## config.mk

```make
export PLATFORM = asap7
export DESIGN_NAME = lc3b_pipe_stage
export DESIGN_NICKNAME = d
export VERILOG_FILES = /design/src/rtl/lc3b_pipe_stage_pkg.sv /design/src/rtl/lc3b_pipe_stage_register.sv /design/src/rtl/lc3b_pipe_stage.sv
export SDC_FILE = /design/constraint.sdc
export NUM_CORES = 1
export LEC_CHECK = 0
export BUFFER_PORTS_ARGS = -buffer_cell BUFx2_ASAP7_75t_R
export CORE_MARGIN = 1
export CORE_UTILIZATION = 45
export CORNER = TC
export CTS_CLUSTER_DIAMETER = 30
export DETAILED_ROUTE_END_ITERATION = 7
export PLACE_DENSITY = 0.68
export SYNTH_ARGS = -nofsm -noshare
export SYNTH_HDL_FRONTEND = slang
export SYNTH_SLANG_ARGS = --single-unit
```

## constraint.sdc

```tcl
# times in ps, capacitances in fF
create_clock -name clk -period 532 [get_ports clk]
set_input_delay 79.8 -clock clk [delete_from_list [all_inputs] [get_ports clk]]
set_output_delay 79.8 -clock clk [all_outputs]
set_load 1 [all_outputs]
```

## src/rtl/lc3b_pipe_stage_pkg.sv

```systemverilog
// rtl/lc3b_pipe_stage_pkg.sv - shared LC-3b pipeline payload layout, defaults and stage state encoding
package lc3b_pipe_stage_pkg;

    // One beat between stages: control word, register specifiers, data words.
    typedef struct packed {
        logic [22:0] ctrl;
        logic [2:0]  dr;
        logic [2:0]  sr1;
        logic [2:0]  sr2;
        logic [15:0] pc;
        logic [15:0] ir;
        logic [15:0] sr1_val;
        logic [15:0] sr2_val;
        logic [15:0] alu_out;
        logic [15:0] mem_addr;
        logic [15:0] mdr;
    } lc3b_pipe_payload;

    localparam int LC3B_PIPE_WIDTH        = $bits(lc3b_pipe_payload);
    localparam int LC3B_PIPE_SKID_DEFAULT = 1;

    // Bit 0 is the main (out) valid, bit 1 the skid valid, so both are
    // read straight off the state flops.
    typedef enum logic [1:0] {
        PIPE_EMPTY = 2'b00,
        PIPE_ONE   = 2'b01,
        PIPE_FULL  = 2'b11
    } pipe_state_t;

endpackage

```

## src/rtl/lc3b_pipe_stage_register.sv

```systemverilog
// rtl/lc3b_pipe_stage_register.sv - load-enabled data register with synchronous clear
// Ports: clk, reset (sync, active-high, clears q), load (capture d), d, q.
module lc3b_pipe_stage_register #(
    parameter int width = 16
) (
    input  logic             clk,
    input  logic             reset,
    input  logic             load,
    input  logic [width-1:0] d,
    output logic [width-1:0] q
);

    always_ff @(posedge clk) begin
        if (reset) begin
            q <= '0;
        end else if (load) begin
            q <= d;
        end
    end

endmodule

```

## src/rtl/lc3b_pipe_stage.sv

```systemverilog
// rtl/lc3b_pipe_stage.sv - valid/ready inter-stage pipeline register with optional skid entry and flush
// Ports: clk, reset (sync, active-high); upstream in_valid/in_ready/in_data;
//        flush squashes held beats; downstream out_valid/out_ready/out_data;
//        stall_cnt/bubble_cnt/flush_cnt saturating counters exist only when
//        LC3B_PIPE_PERF_EN is defined.
module lc3b_pipe_stage
    import lc3b_pipe_stage_pkg::*;
#(
    parameter int WIDTH     = LC3B_PIPE_WIDTH,
    parameter int SKID      = LC3B_PIPE_SKID_DEFAULT,
    parameter int CNT_WIDTH = 16
) (
    input  logic                 clk,
    input  logic                 reset,
    input  logic                 in_valid,
    output logic                 in_ready,
    input  logic [WIDTH-1:0]     in_data,
    input  logic                 flush,
    output logic                 out_valid,
    input  logic                 out_ready,
    output logic [WIDTH-1:0]     out_data
`ifdef LC3B_PIPE_PERF_EN
    ,
    output logic [CNT_WIDTH-1:0] stall_cnt,
    output logic [CNT_WIDTH-1:0] bubble_cnt,
    output logic [CNT_WIDTH-1:0] flush_cnt
`endif
);

    if (WIDTH < 1 || CNT_WIDTH < 1) begin : g_bad_param
        $error("lc3b_pipe_stage: WIDTH and CNT_WIDTH must be >= 1");
    end

    pipe_state_t      state_q, state_d;
    logic             skid_valid;
    logic             accept, consume;
    logic             main_load, skid_load, main_from_skid;
    logic [WIDTH-1:0] main_d, skid_data;

    assign out_valid  = state_q[0];
    assign skid_valid = state_q[1];
    assign accept     = in_valid & in_ready;
    assign consume    = out_valid & out_ready;

    // SKID=0 chains ready combinationally; SKID=1 breaks that path so in_ready
    // is a flop bit and the skid entry absorbs the beat already in flight.
    if (SKID != 0) begin : g_skid_ready
        assign in_ready = ~skid_valid;
    end else begin : g_single_ready
        assign in_ready = ~out_valid | out_ready;
    end

    always_ff @(posedge clk) begin
        if (reset) begin
            state_q <= PIPE_EMPTY;
        end else begin
            state_q <= state_d;
        end
    end

    always_comb begin
        state_d        = state_q;
        main_load      = 1'b0;
        skid_load      = 1'b0;
        main_from_skid = 1'b0;
        case (state_q)
            PIPE_EMPTY: begin
                if (accept) begin
                    state_d   = PIPE_ONE;
                    main_load = 1'b1;
                end
            end
            PIPE_ONE: begin
                // Without a skid entry an accept while holding a beat implies consume.
                if (accept) begin
                    if (consume || SKID == 0) begin
                        main_load = 1'b1;
                    end else begin
                        state_d   = PIPE_FULL;
                        skid_load = 1'b1;
                    end
                end else if (consume) begin
                    state_d = PIPE_EMPTY;
                end
            end
            PIPE_FULL: begin
                // in_ready is low here, so the skid beat always goes out next.
                if (consume) begin
                    state_d        = PIPE_ONE;
                    main_load      = 1'b1;
                    main_from_skid = 1'b1;
                end
            end
            default: state_d = PIPE_EMPTY;
        endcase
        // Data registers may still load during flush; the cleared valids make it moot.
        if (flush) begin
            state_d = PIPE_EMPTY;
        end
    end

    assign main_d = main_from_skid ? skid_data : in_data;

    lc3b_pipe_stage_register #(.width(WIDTH)) u_main_reg (
        .clk   (clk),
        .reset (reset),
        .load  (main_load),
        .d     (main_d),
        .q     (out_data)
    );

    lc3b_pipe_stage_register #(.width(WIDTH)) u_skid_reg (
        .clk   (clk),
        .reset (reset),
        .load  (skid_load),
        .d     (in_data),
        .q     (skid_data)
    );

`ifdef LC3B_PIPE_PERF_EN
    localparam logic [CNT_WIDTH-1:0] CNT_MAX = '1;

    // A flush kills a beat unless that beat is leaving downstream this cycle;
    // a beat accepted in the flush cycle is killed as well.
    logic kill;
    assign kill = flush & ((out_valid & ~out_ready) | skid_valid | accept);

    always_ff @(posedge clk) begin
        if (reset) begin
            stall_cnt  <= '0;
            bubble_cnt <= '0;
            flush_cnt  <= '0;
        end else begin
            if (out_valid && !out_ready && stall_cnt != CNT_MAX) begin
                stall_cnt <= stall_cnt + 1'b1;
            end
            if (!out_valid && bubble_cnt != CNT_MAX) begin
                bubble_cnt <= bubble_cnt + 1'b1;
            end
            if (kill && flush_cnt != CNT_MAX) begin
                flush_cnt <= flush_cnt + 1'b1;
            end
        end
    end
`endif

endmodule

```

# After elaboration in Yosys (flattened, before gate mapping)
# Index checks and enable logic that the tools add are counted.
dict set report word_totals {
  inputBits 149
  reg_bits 290
  wordCells 30
  out_inout_bits 146
}
dict set report classes {
  eq_ne 6
  reduce_logical 3
  n_mux 15
  bitwise 3
}
# operator count
set op_table {}
lappend op_table {{2-to-1 mux 144 bit} 1}
lappend op_table {{2-to-1 mux 2 bit} 5}
lappend op_table {{2-to-1 mux 1 bit} 7}
lappend op_table {{inequality test 3 bit (second input constant)} 2}
lappend op_table {{case mux 2 bit (3 select lines)} 1}
lappend op_table {{inequality test 2 bit (second input constant)} 2}
lappend op_table {{AND reduction 4 bit} 1}
lappend op_table {{case mux 1 bit (3 select lines)} 1}
lappend op_table {{AND 1 bit} 2}
lappend op_table {{equality test 2 x 1 -> 1 bit (second input constant)} 1}
lappend op_table {{equality test 2 bit (second input constant)} 1}
lappend op_table {{zero test 2 bit} 1}
lappend op_table {{OR reduction 2 bit} 1}
lappend op_table {{inverter 1 bit} 1}

# Logic depth before layout (Yosys ltp)
# Gate-level depths: netlist of the first run.
dict set report logic_depth {
  depth_word 4
  depth_mapped 7
  mapped_depth_nobuf 4
}

# Hierarchy
# From an unflattened synthesis of the first run, not the netlist that was laid out.
dict set report unflattened {
  cells_unflattened 1903
  area_unflattened_um2 226.675
}
# module cells_per_inst instances area_each_um2
set by_module_without_submodules {}
lappend by_module_without_submodules {lc3b_pipe_stage_register 768 2 96.024}
lappend by_module_without_submodules {lc3b_pipe_stage 367 1 34.628}

# Least setup slack after synthesis of the first run
# OpenSTA, ideal clock, no wires.
dict set report synth_path {
  kind {register to register}
  startpoint {register state_q[1]}
  endpoint {register u_skid_reg.q[123]}
  t_arrival_ps 231.5
  path_stages_with_launch 8
  n_path_buf 3
  required_time_ps 511.9
  path_slack_ps 280.4
  synth_period_minus_slack_ps 251.6
  setup_ps 20.1
  cell_sequence {DFFHQNx1 > NAND2x1 > OR3x1 > BUFx3 > BUFx6f > BUFx6f > NAND2x1 > OA211x2}
}
dict set report synth_via {
  elab_chain_len 4
  elab_cells_between_ends 5
  classes_between {eq/ne (1); mux (2); bitwise (2)}
}
# element line
set synth_rtl {}
lappend synth_rtl {{start: declaration} lc3b_pipe_stage.sv:34} ;# pipe_state_t state_q, state_d;
lappend synth_rtl {{start signal: assignment} lc3b_pipe_stage.sv:57} ;# state_q <= state_d;
lappend synth_rtl {{inverter 1 bit} lc3b_pipe_stage.sv:48} ;# assign in_ready = ~skid_valid;
lappend synth_rtl {{AND 1 bit} lc3b_pipe_stage.sv:42} ;# assign accept = in_valid & in_ready;
lappend synth_rtl {{2-to-1 mux 1 bit} lc3b_pipe_stage.sv:75} ;# if (accept) begin
lappend synth_rtl {{2-to-1 mux 1 bit *} lc3b_pipe_stage.sv:66} ;# case (state_q)
lappend synth_rtl {{end signal: assignment} lc3b_pipe_stage_register.sv:15} ;# q <= '0;
lappend synth_rtl {{end signal: assignment} lc3b_pipe_stage_register.sv:17} ;# q <= d;
lappend synth_rtl {{end: declaration} lc3b_pipe_stage_register.sv:10} ;# output logic [width-1:0] q
# Every way passes the cells marked *; elsewhere a longest branch is shown, timed or not.
# A chain may end at the register's enable or synchronous reset.

# Final worst setup path of the first run
dict set report layout_path {
  startpoint {register state_q[1]}
  endpoint {register u_skid_reg.q[130]}
}
# The elaborated chain is that of the path after synthesis.

==> results_dict.tcl, run 1 <==
set metrics [dict create \
    syn_area_um2 176 \
    p_comb_frac 0.105 \
    drv_cap 0 \
    internal-power_w 0.00103 \
    cts_resized 0 \
    netSwitchingPower_w 0.000298 \
    rsz0062_at_grt "no" \
    ir_drop_mv 1.94 \
    power_density_nw_per_um2 6620 \
    timing.final.ws_setup_ps 162 \
    period_minus_slack_ps 370 \
    wl_per_cell_um 2.15 \
    cp_max_fo 84 \
    gp_congestion 0.540 \
    total_power_w 0.00133 \
    htree_levels 2 \
    yosysWarnings 1 \
    die_h_um 21.8 \
    fmax_ghz 2.70 \
    hp-class "input port to register" \
    path_clk_slew_ps 16 \
    worst_ep_arrival_time_ps 450 \
    power_leakage_nw 185 \
    std_cell_rows 72 \
    cts_hold_buf 2 \
    clock_latency_ps 95 \
    synth_largest_area_cell "DFFHQNx1" \
    syn_avg_cell_area_um2 0.137 \
    slew_headroom 0.179 \
    crit_type "register to register" \
    drive_above_1_share 0.431 \
    grt_pass1_vias 11100 \
    ant_nets 0 \
    overflow 0 \
    cts_buffer_depth 3 \
    cts.sinks 290 \
    grt_pass1_wl_mm 5.75 \
    first_pass_iters 4 \
    die_x_um 21.8 \
    finalHoldViolCount 0 \
    coreArea_um2 383 \
    preCtsSetupSlack_ps 172 \
    required_ps 612 \
    start_util 0.458 \
    viasPerCell 7.22 \
    synth-seq-cells 290 \
    tightest_slew_ps 263 \
    numCtsBuffers 36 \
    synth_cells 1282 \
    holdWs_ps 16.8 \
    finalClockSkew_ps 5.68 \
    fin_setup_tns_ps 0 \
    cts_setup_buffers 0 \
    fin_crit_sh 0.695 \
    initialDrtViolationCount 257 \
    vias 12200 \
    routed_wl_mm 3.64 \
    final_nets 1677 \
    antenna_cells 0 \
    ys_top_cells_by_area "DFFHQNx1 (48%), NAND2x1 (14%), AO32x1 (9.6%)" \
    swShare 0.225 \
    netlist.area_leader.share 0.481 \
    fillers 1903 \
    p_seq_frac 0.526 \
    slew_violations 0 \
    ys_types 18 \
    io_buffers 294 \
    area_delta_synth_final_pct 14.0 \
    dieArea_um2 473 \
    setup_viol 0 \
    clkPwrFrac 0.369 \
    seq_area_frac_synth 0.481 \
    status "complete, no violations" \
    synthesis.nets 1431 \
    drc 0 \
    hpwl_mm 2.34 \
    cts_root_buffer "BUFx4" \
    grt_max_degree 146 \
    ioPinCount 295 \
    crit_path_end_kind "register" \
    grtUsageTotal 0.0913 \
    startpoint_type "register" \
    cts_tree "done" \
]
-- final cells by class --
class | instances | area [um2] | share of cell area
clock buffers | 57 | 7.87 | 0.0393
inverters | 149 | 6.58 | 0.0328
multi-input cells | 732 | 72.6 | 0.363
flip-flops and latches | 290 | 84.6 | 0.422
well taps | 144 | 4.20 | 0.0210
repair buffers | 319 | 24.4 | 0.122
-- metrics by stage --
| step | utilization | std cells | cell area, um2 |
|---|---|---|---|
| 6_report | 0.523 | 1691 | 200 |
| 5_1_grt | 0.523 | 1691 | 200 |
| 4_1_cts | 0.523 | 1691 | 200 |
| 3_5_place_dp | 0.502 | 1632 | 192 |
| 3_3_place_gp | 0.502 | 1632 | 192 |
| 2_1_floorplan | - | 1282 | 176 |
-- power by group through the flow --
stage,Combinational [W],Clock [W],Sequential [W]
after floorplan,0.0000898,0,0.000716
final,0.000140,0.000489,0.000697
after detailed placement,0.000140,0,0.000717
after CTS,0.000141,0.000495,0.000697
after global routing,0.000148,0.000517,0.000697
after global placement,0.000140,0,0.000717
-- routing by layer --
layer	GRT usage	wire, um	up-vias
M1	-	-	4825
M2	0.219	1500	6453
M3	0.159	1550	738
M4	0.0447	425	187
M5	0.0282	164	0
M6	0	0	0
M7	0	0	-
-- worst paths after layout --
kind	startpoint	end	slack, ps	cells past startpoint
hold / removal	in_data[57]	u_skid_reg.q[57]	17	2
hold reg to reg	u_main_reg.q[78]	u_main_reg.q[78]	63	2
setup reg to reg	state_q[1]	u_skid_reg.q[130]	162	5
setup / recovery	state_q[1]	u_skid_reg.q[130]	162	5
-- sequential cells by signal, summed over array words and instances, names as in the netlist --
signal / count
u_main_reg.q: 144
state_q: 2
u_skid_reg.q: 144
-- synth_stat cells --
| master | n |
|---|---|
| OR3x1 | 1 |
| NOR2x1 | 1 |
| INVx3 | 1 |
| AOI211x1 | 1 |
| NAND2x1 | 291 |
| AO32x1 | 144 |
| BUFx2 | 48 |
| OA211x2 | 144 |
| BUFx3 | 19 |
| DFFHQNx1 | 290 |
| BUFx12f | 3 |
| AO21x1 | 1 |
| BUFx6f | 41 |
| OR2x2 | 144 |
| AOI21x1 | 2 |
| INVx1 | 148 |
| AND3x1 | 2 |
| AND4x1 | 1 |
-- logic make-up (layout without fill, tap and decap cells) --
family                 count (synthesis)  in the layout  share of synthesized area
AOI/OAI and AO/OA                    292            292                      0.194
buffers and inverters                260            525                      0.105
DFF                                  290            290                      0.481
and+or+nand+nor                      440            440                      0.219
-- critical path: stages (launching register included) --
cell and delay (ps):
DFFHQNx1 74, NAND2x1 19, OR3x1 72, BUFx10 55, NAND2x1 35, OA211x2 33
-- placed cells by master, fill, tap and decap left out --
cell / count
AND3x1: 2
AND4x1: 1
AO21x1: 1
AO32x1: 144
AOI211x1: 1
AOI21x1: 2
BUFx10: 5
BUFx2: 309
BUFx3: 14
BUFx4: 5
BUFx4f: 7
BUFx6f: 4
BUFx8: 32
DFFHQNx1: 290
INVx1: 147
INVx3: 2
NAND2x1: 291
NOR2x1: 1
OA211x2: 144
OR2x2: 144
OR3x1: 1
Note: power is estimated with default switching activity, not from simulation.
==> inputs of run 2 (changes only) <==
Clock period 532 ps to 360 ps, I/O delays scaled along.
==> run 2 against run 1 <==
Net effect:
- setup slack lost 120 ps
- largest power group unchanged
- core utilization rose by 3.3 points
- register-to-register slack got worse by 120 ps
- die area is the same
- combinational power is 69% higher
- total power is 52% higher
- non-clock buffer count increased by 153
- global-route usage increased by 0.31 points
==> results_dict.tcl, run 2 (synthesis results as in run 1) <==
set metrics [dict create \
    initialDrtViolationCount 314 \
    first_pass_iters 4 \
    drc 0 \
    std_cell_rows 72 \
    gp_congestion 0.546 \
    netSwitchingPower_w 0.000457 \
    vias 13000 \
    path_clk_slew_ps 16 \
    layout_common_cells "BUFx2 (460), NAND2x1 (291), DFFHQNx1 (290)" \
    die_h_um 21.8 \
    drv_cap 0 \
    crit_path_end_kind "register" \
    finalClockSkew_ps 7.01 \
    grt_pass1_vias 12100 \
    fillers 1864 \
    routed_wl_mm 3.78 \
    viasPerCell 7.02 \
    swShare 0.227 \
    ant_nets 0 \
    worst-path-buf-inv 1 \
    status "complete, no violations" \
    io_buffers 294 \
    cp-startpoint "state_q[0]" \
    rsz0062_at_grt "no" \
    cts_root_buffer "BUFx4" \
    crit_chain "NOR2x1, AOI21x1, AND3x1, BUFx24, AO32x1" \
    worst_ep_arrival_time_ps 398 \
    reg2reg_slack_ps 41 \
    dieArea_um2 473 \
    power_leakage_nw 199 \
    period_minus_slack_ps 319 \
    coreArea_um2 383 \
    hp-class "input port to register" \
    mostFrequentLayoutCell "BUFx2" \
    stdcell_area_um2 213 \
    final_nets 1830 \
    rr_endpoint "u_main_reg.q[97]" \
    setup_viol 0 \
    cts_buffer_depth 3 \
    cts.sinks 290 \
    crit_type "register to register" \
    p_seq_frac 0.511 \
    slew_violations 0 \
    wl_per_cell_um 2.04 \
    grt_max_degree 146 \
    grt_pass1_wl_mm 5.99 \
    cpPeakStageDelay_ps 74 \
    numCtsBuffers 36 \
    fin_crit_sh 0.885 \
    power_density_nw_per_um2 9470 \
    die_x_um 21.8 \
    worst-r2r-cell-count 5 \
    start_util 0.458 \
    ir_drop_mv 2.43 \
    fmax_ghz 3.14 \
    cpMaxStageDelayCell "DFFHQNx1" \
    area_delta_synth_final_pct 21.1 \
    holdWs_ps 8.29 \
    grtUsageTotal 0.0944 \
    slew_headroom 0.344 \
    cts_tree "done" \
    overflow 0 \
    r2r-start "state_q[0]" \
    drive_above_1_share 0.483 \
    p_comb_frac 0.118 \
    tightest_slew_ps 210 \
    cp_max_fo 87 \
    startpoint_type "register" \
    total_power_w 0.00201 \
    antenna_cells 0 \
    required_ps 439 \
    crit_family "flip-flops" \
    clock_latency_ps 95 \
    cp_num_cells 5 \
    internal-power_w 0.00156 \
    ioPinCount 295 \
    finalHoldViolCount 0 \
    htree_levels 2 \
    fin_setup_tns_ps 0 \
    clkPwrFrac 0.371 \
    min_from "in_data[26]" \
    largestRegisters "u_main_reg.q x144, u_skid_reg.q x144, state_q x2" \
    endpoint "u_main_reg.q[97]" \
    hpwl_mm 2.36 \
    place_area_um2 193 \
]
## run 2: changes by cell type in the layout (fill, tap and decap cells not counted), sizes merged
| cell | delta |
|---|---|
| BUF | +153 |
| INV | +3 |
## run 2: routing by layer
layer,GRT usage,up-vias,wire [um],part of all wire
M1,-,5134,-,-
M2,0.227,6862,1530,0.40
M3,0.174,784,1660,0.44
M4,0.0332,194,411,0.11
M5,0.0303,0,179,0.047
M6,0,0,0,0
M7,0,-,0,0
## run 2: metrics by stage
| stage | setup slack, ps | instances | util |
|---|---|---|---|
| 2_1_floorplan | 108 | 1282 | - |
| 3_3_place_gp | 72.3 | 1634 | 0.504 |
| 3_5_place_dp | 69.8 | 1634 | 0.504 |
| 4_1_cts | 68.2 | 1844 | 0.555 |
| 5_1_grt | 49.4 | 1847 | 0.555 |
| 6_report | 41.2 | 1847 | 0.555 |
## run 2: cell type report
class                           instances  area, um2  area share
Clock inverter                          3      0.248     0.00117
Inverter                              149       6.58      0.0309
Tap cell                              144       4.20      0.0197
Sequential cell                       290       84.6       0.398
Timing Repair Buffer                  472       36.5       0.171
Clock buffer                           57       8.05      0.0378
Multi-Input combinational cell        732       72.6       0.341
## run 2: worst min path at each step
stage / end / slack, ps / depth (start not counted)
floorplan: state_q[0] / 50 / 1
global placement: u_main_reg.q[63] / 63 / 2
detailed placement: u_main_reg.q[85] / 63 / 2
CTS: u_skid_reg.q[8] / 2 / 3
global route: u_skid_reg.q[8] / 0.04 / 3
finish: u_skid_reg.q[26] / 8 / 3
## run 2: power by group through the flow
stage	Clock, W	Combinational (W)	Sequential (W)
after floorplan	0	0.000133	0.00106
after global placement	0	0.000209	0.00106
after detailed placement	0	0.000209	0.00106
after CTS	0.000757	0.000238	0.00103
after global routing	0.000786	0.000251	0.00103
final	0.000747	0.000237	0.00103
## run 2: worst min-delay path, delay by kind of cell
kind | cells | cell delay [ps]
compound gates | 1 | 30
buf+inv | 2 | 33
## run 2: repair_timing
item / CTS / global route
gates resized for setup: 0 / 0
hold buffers: 150 / 3
hold endpoints to repair: 148 / 3
setup buffers: 0 / 0
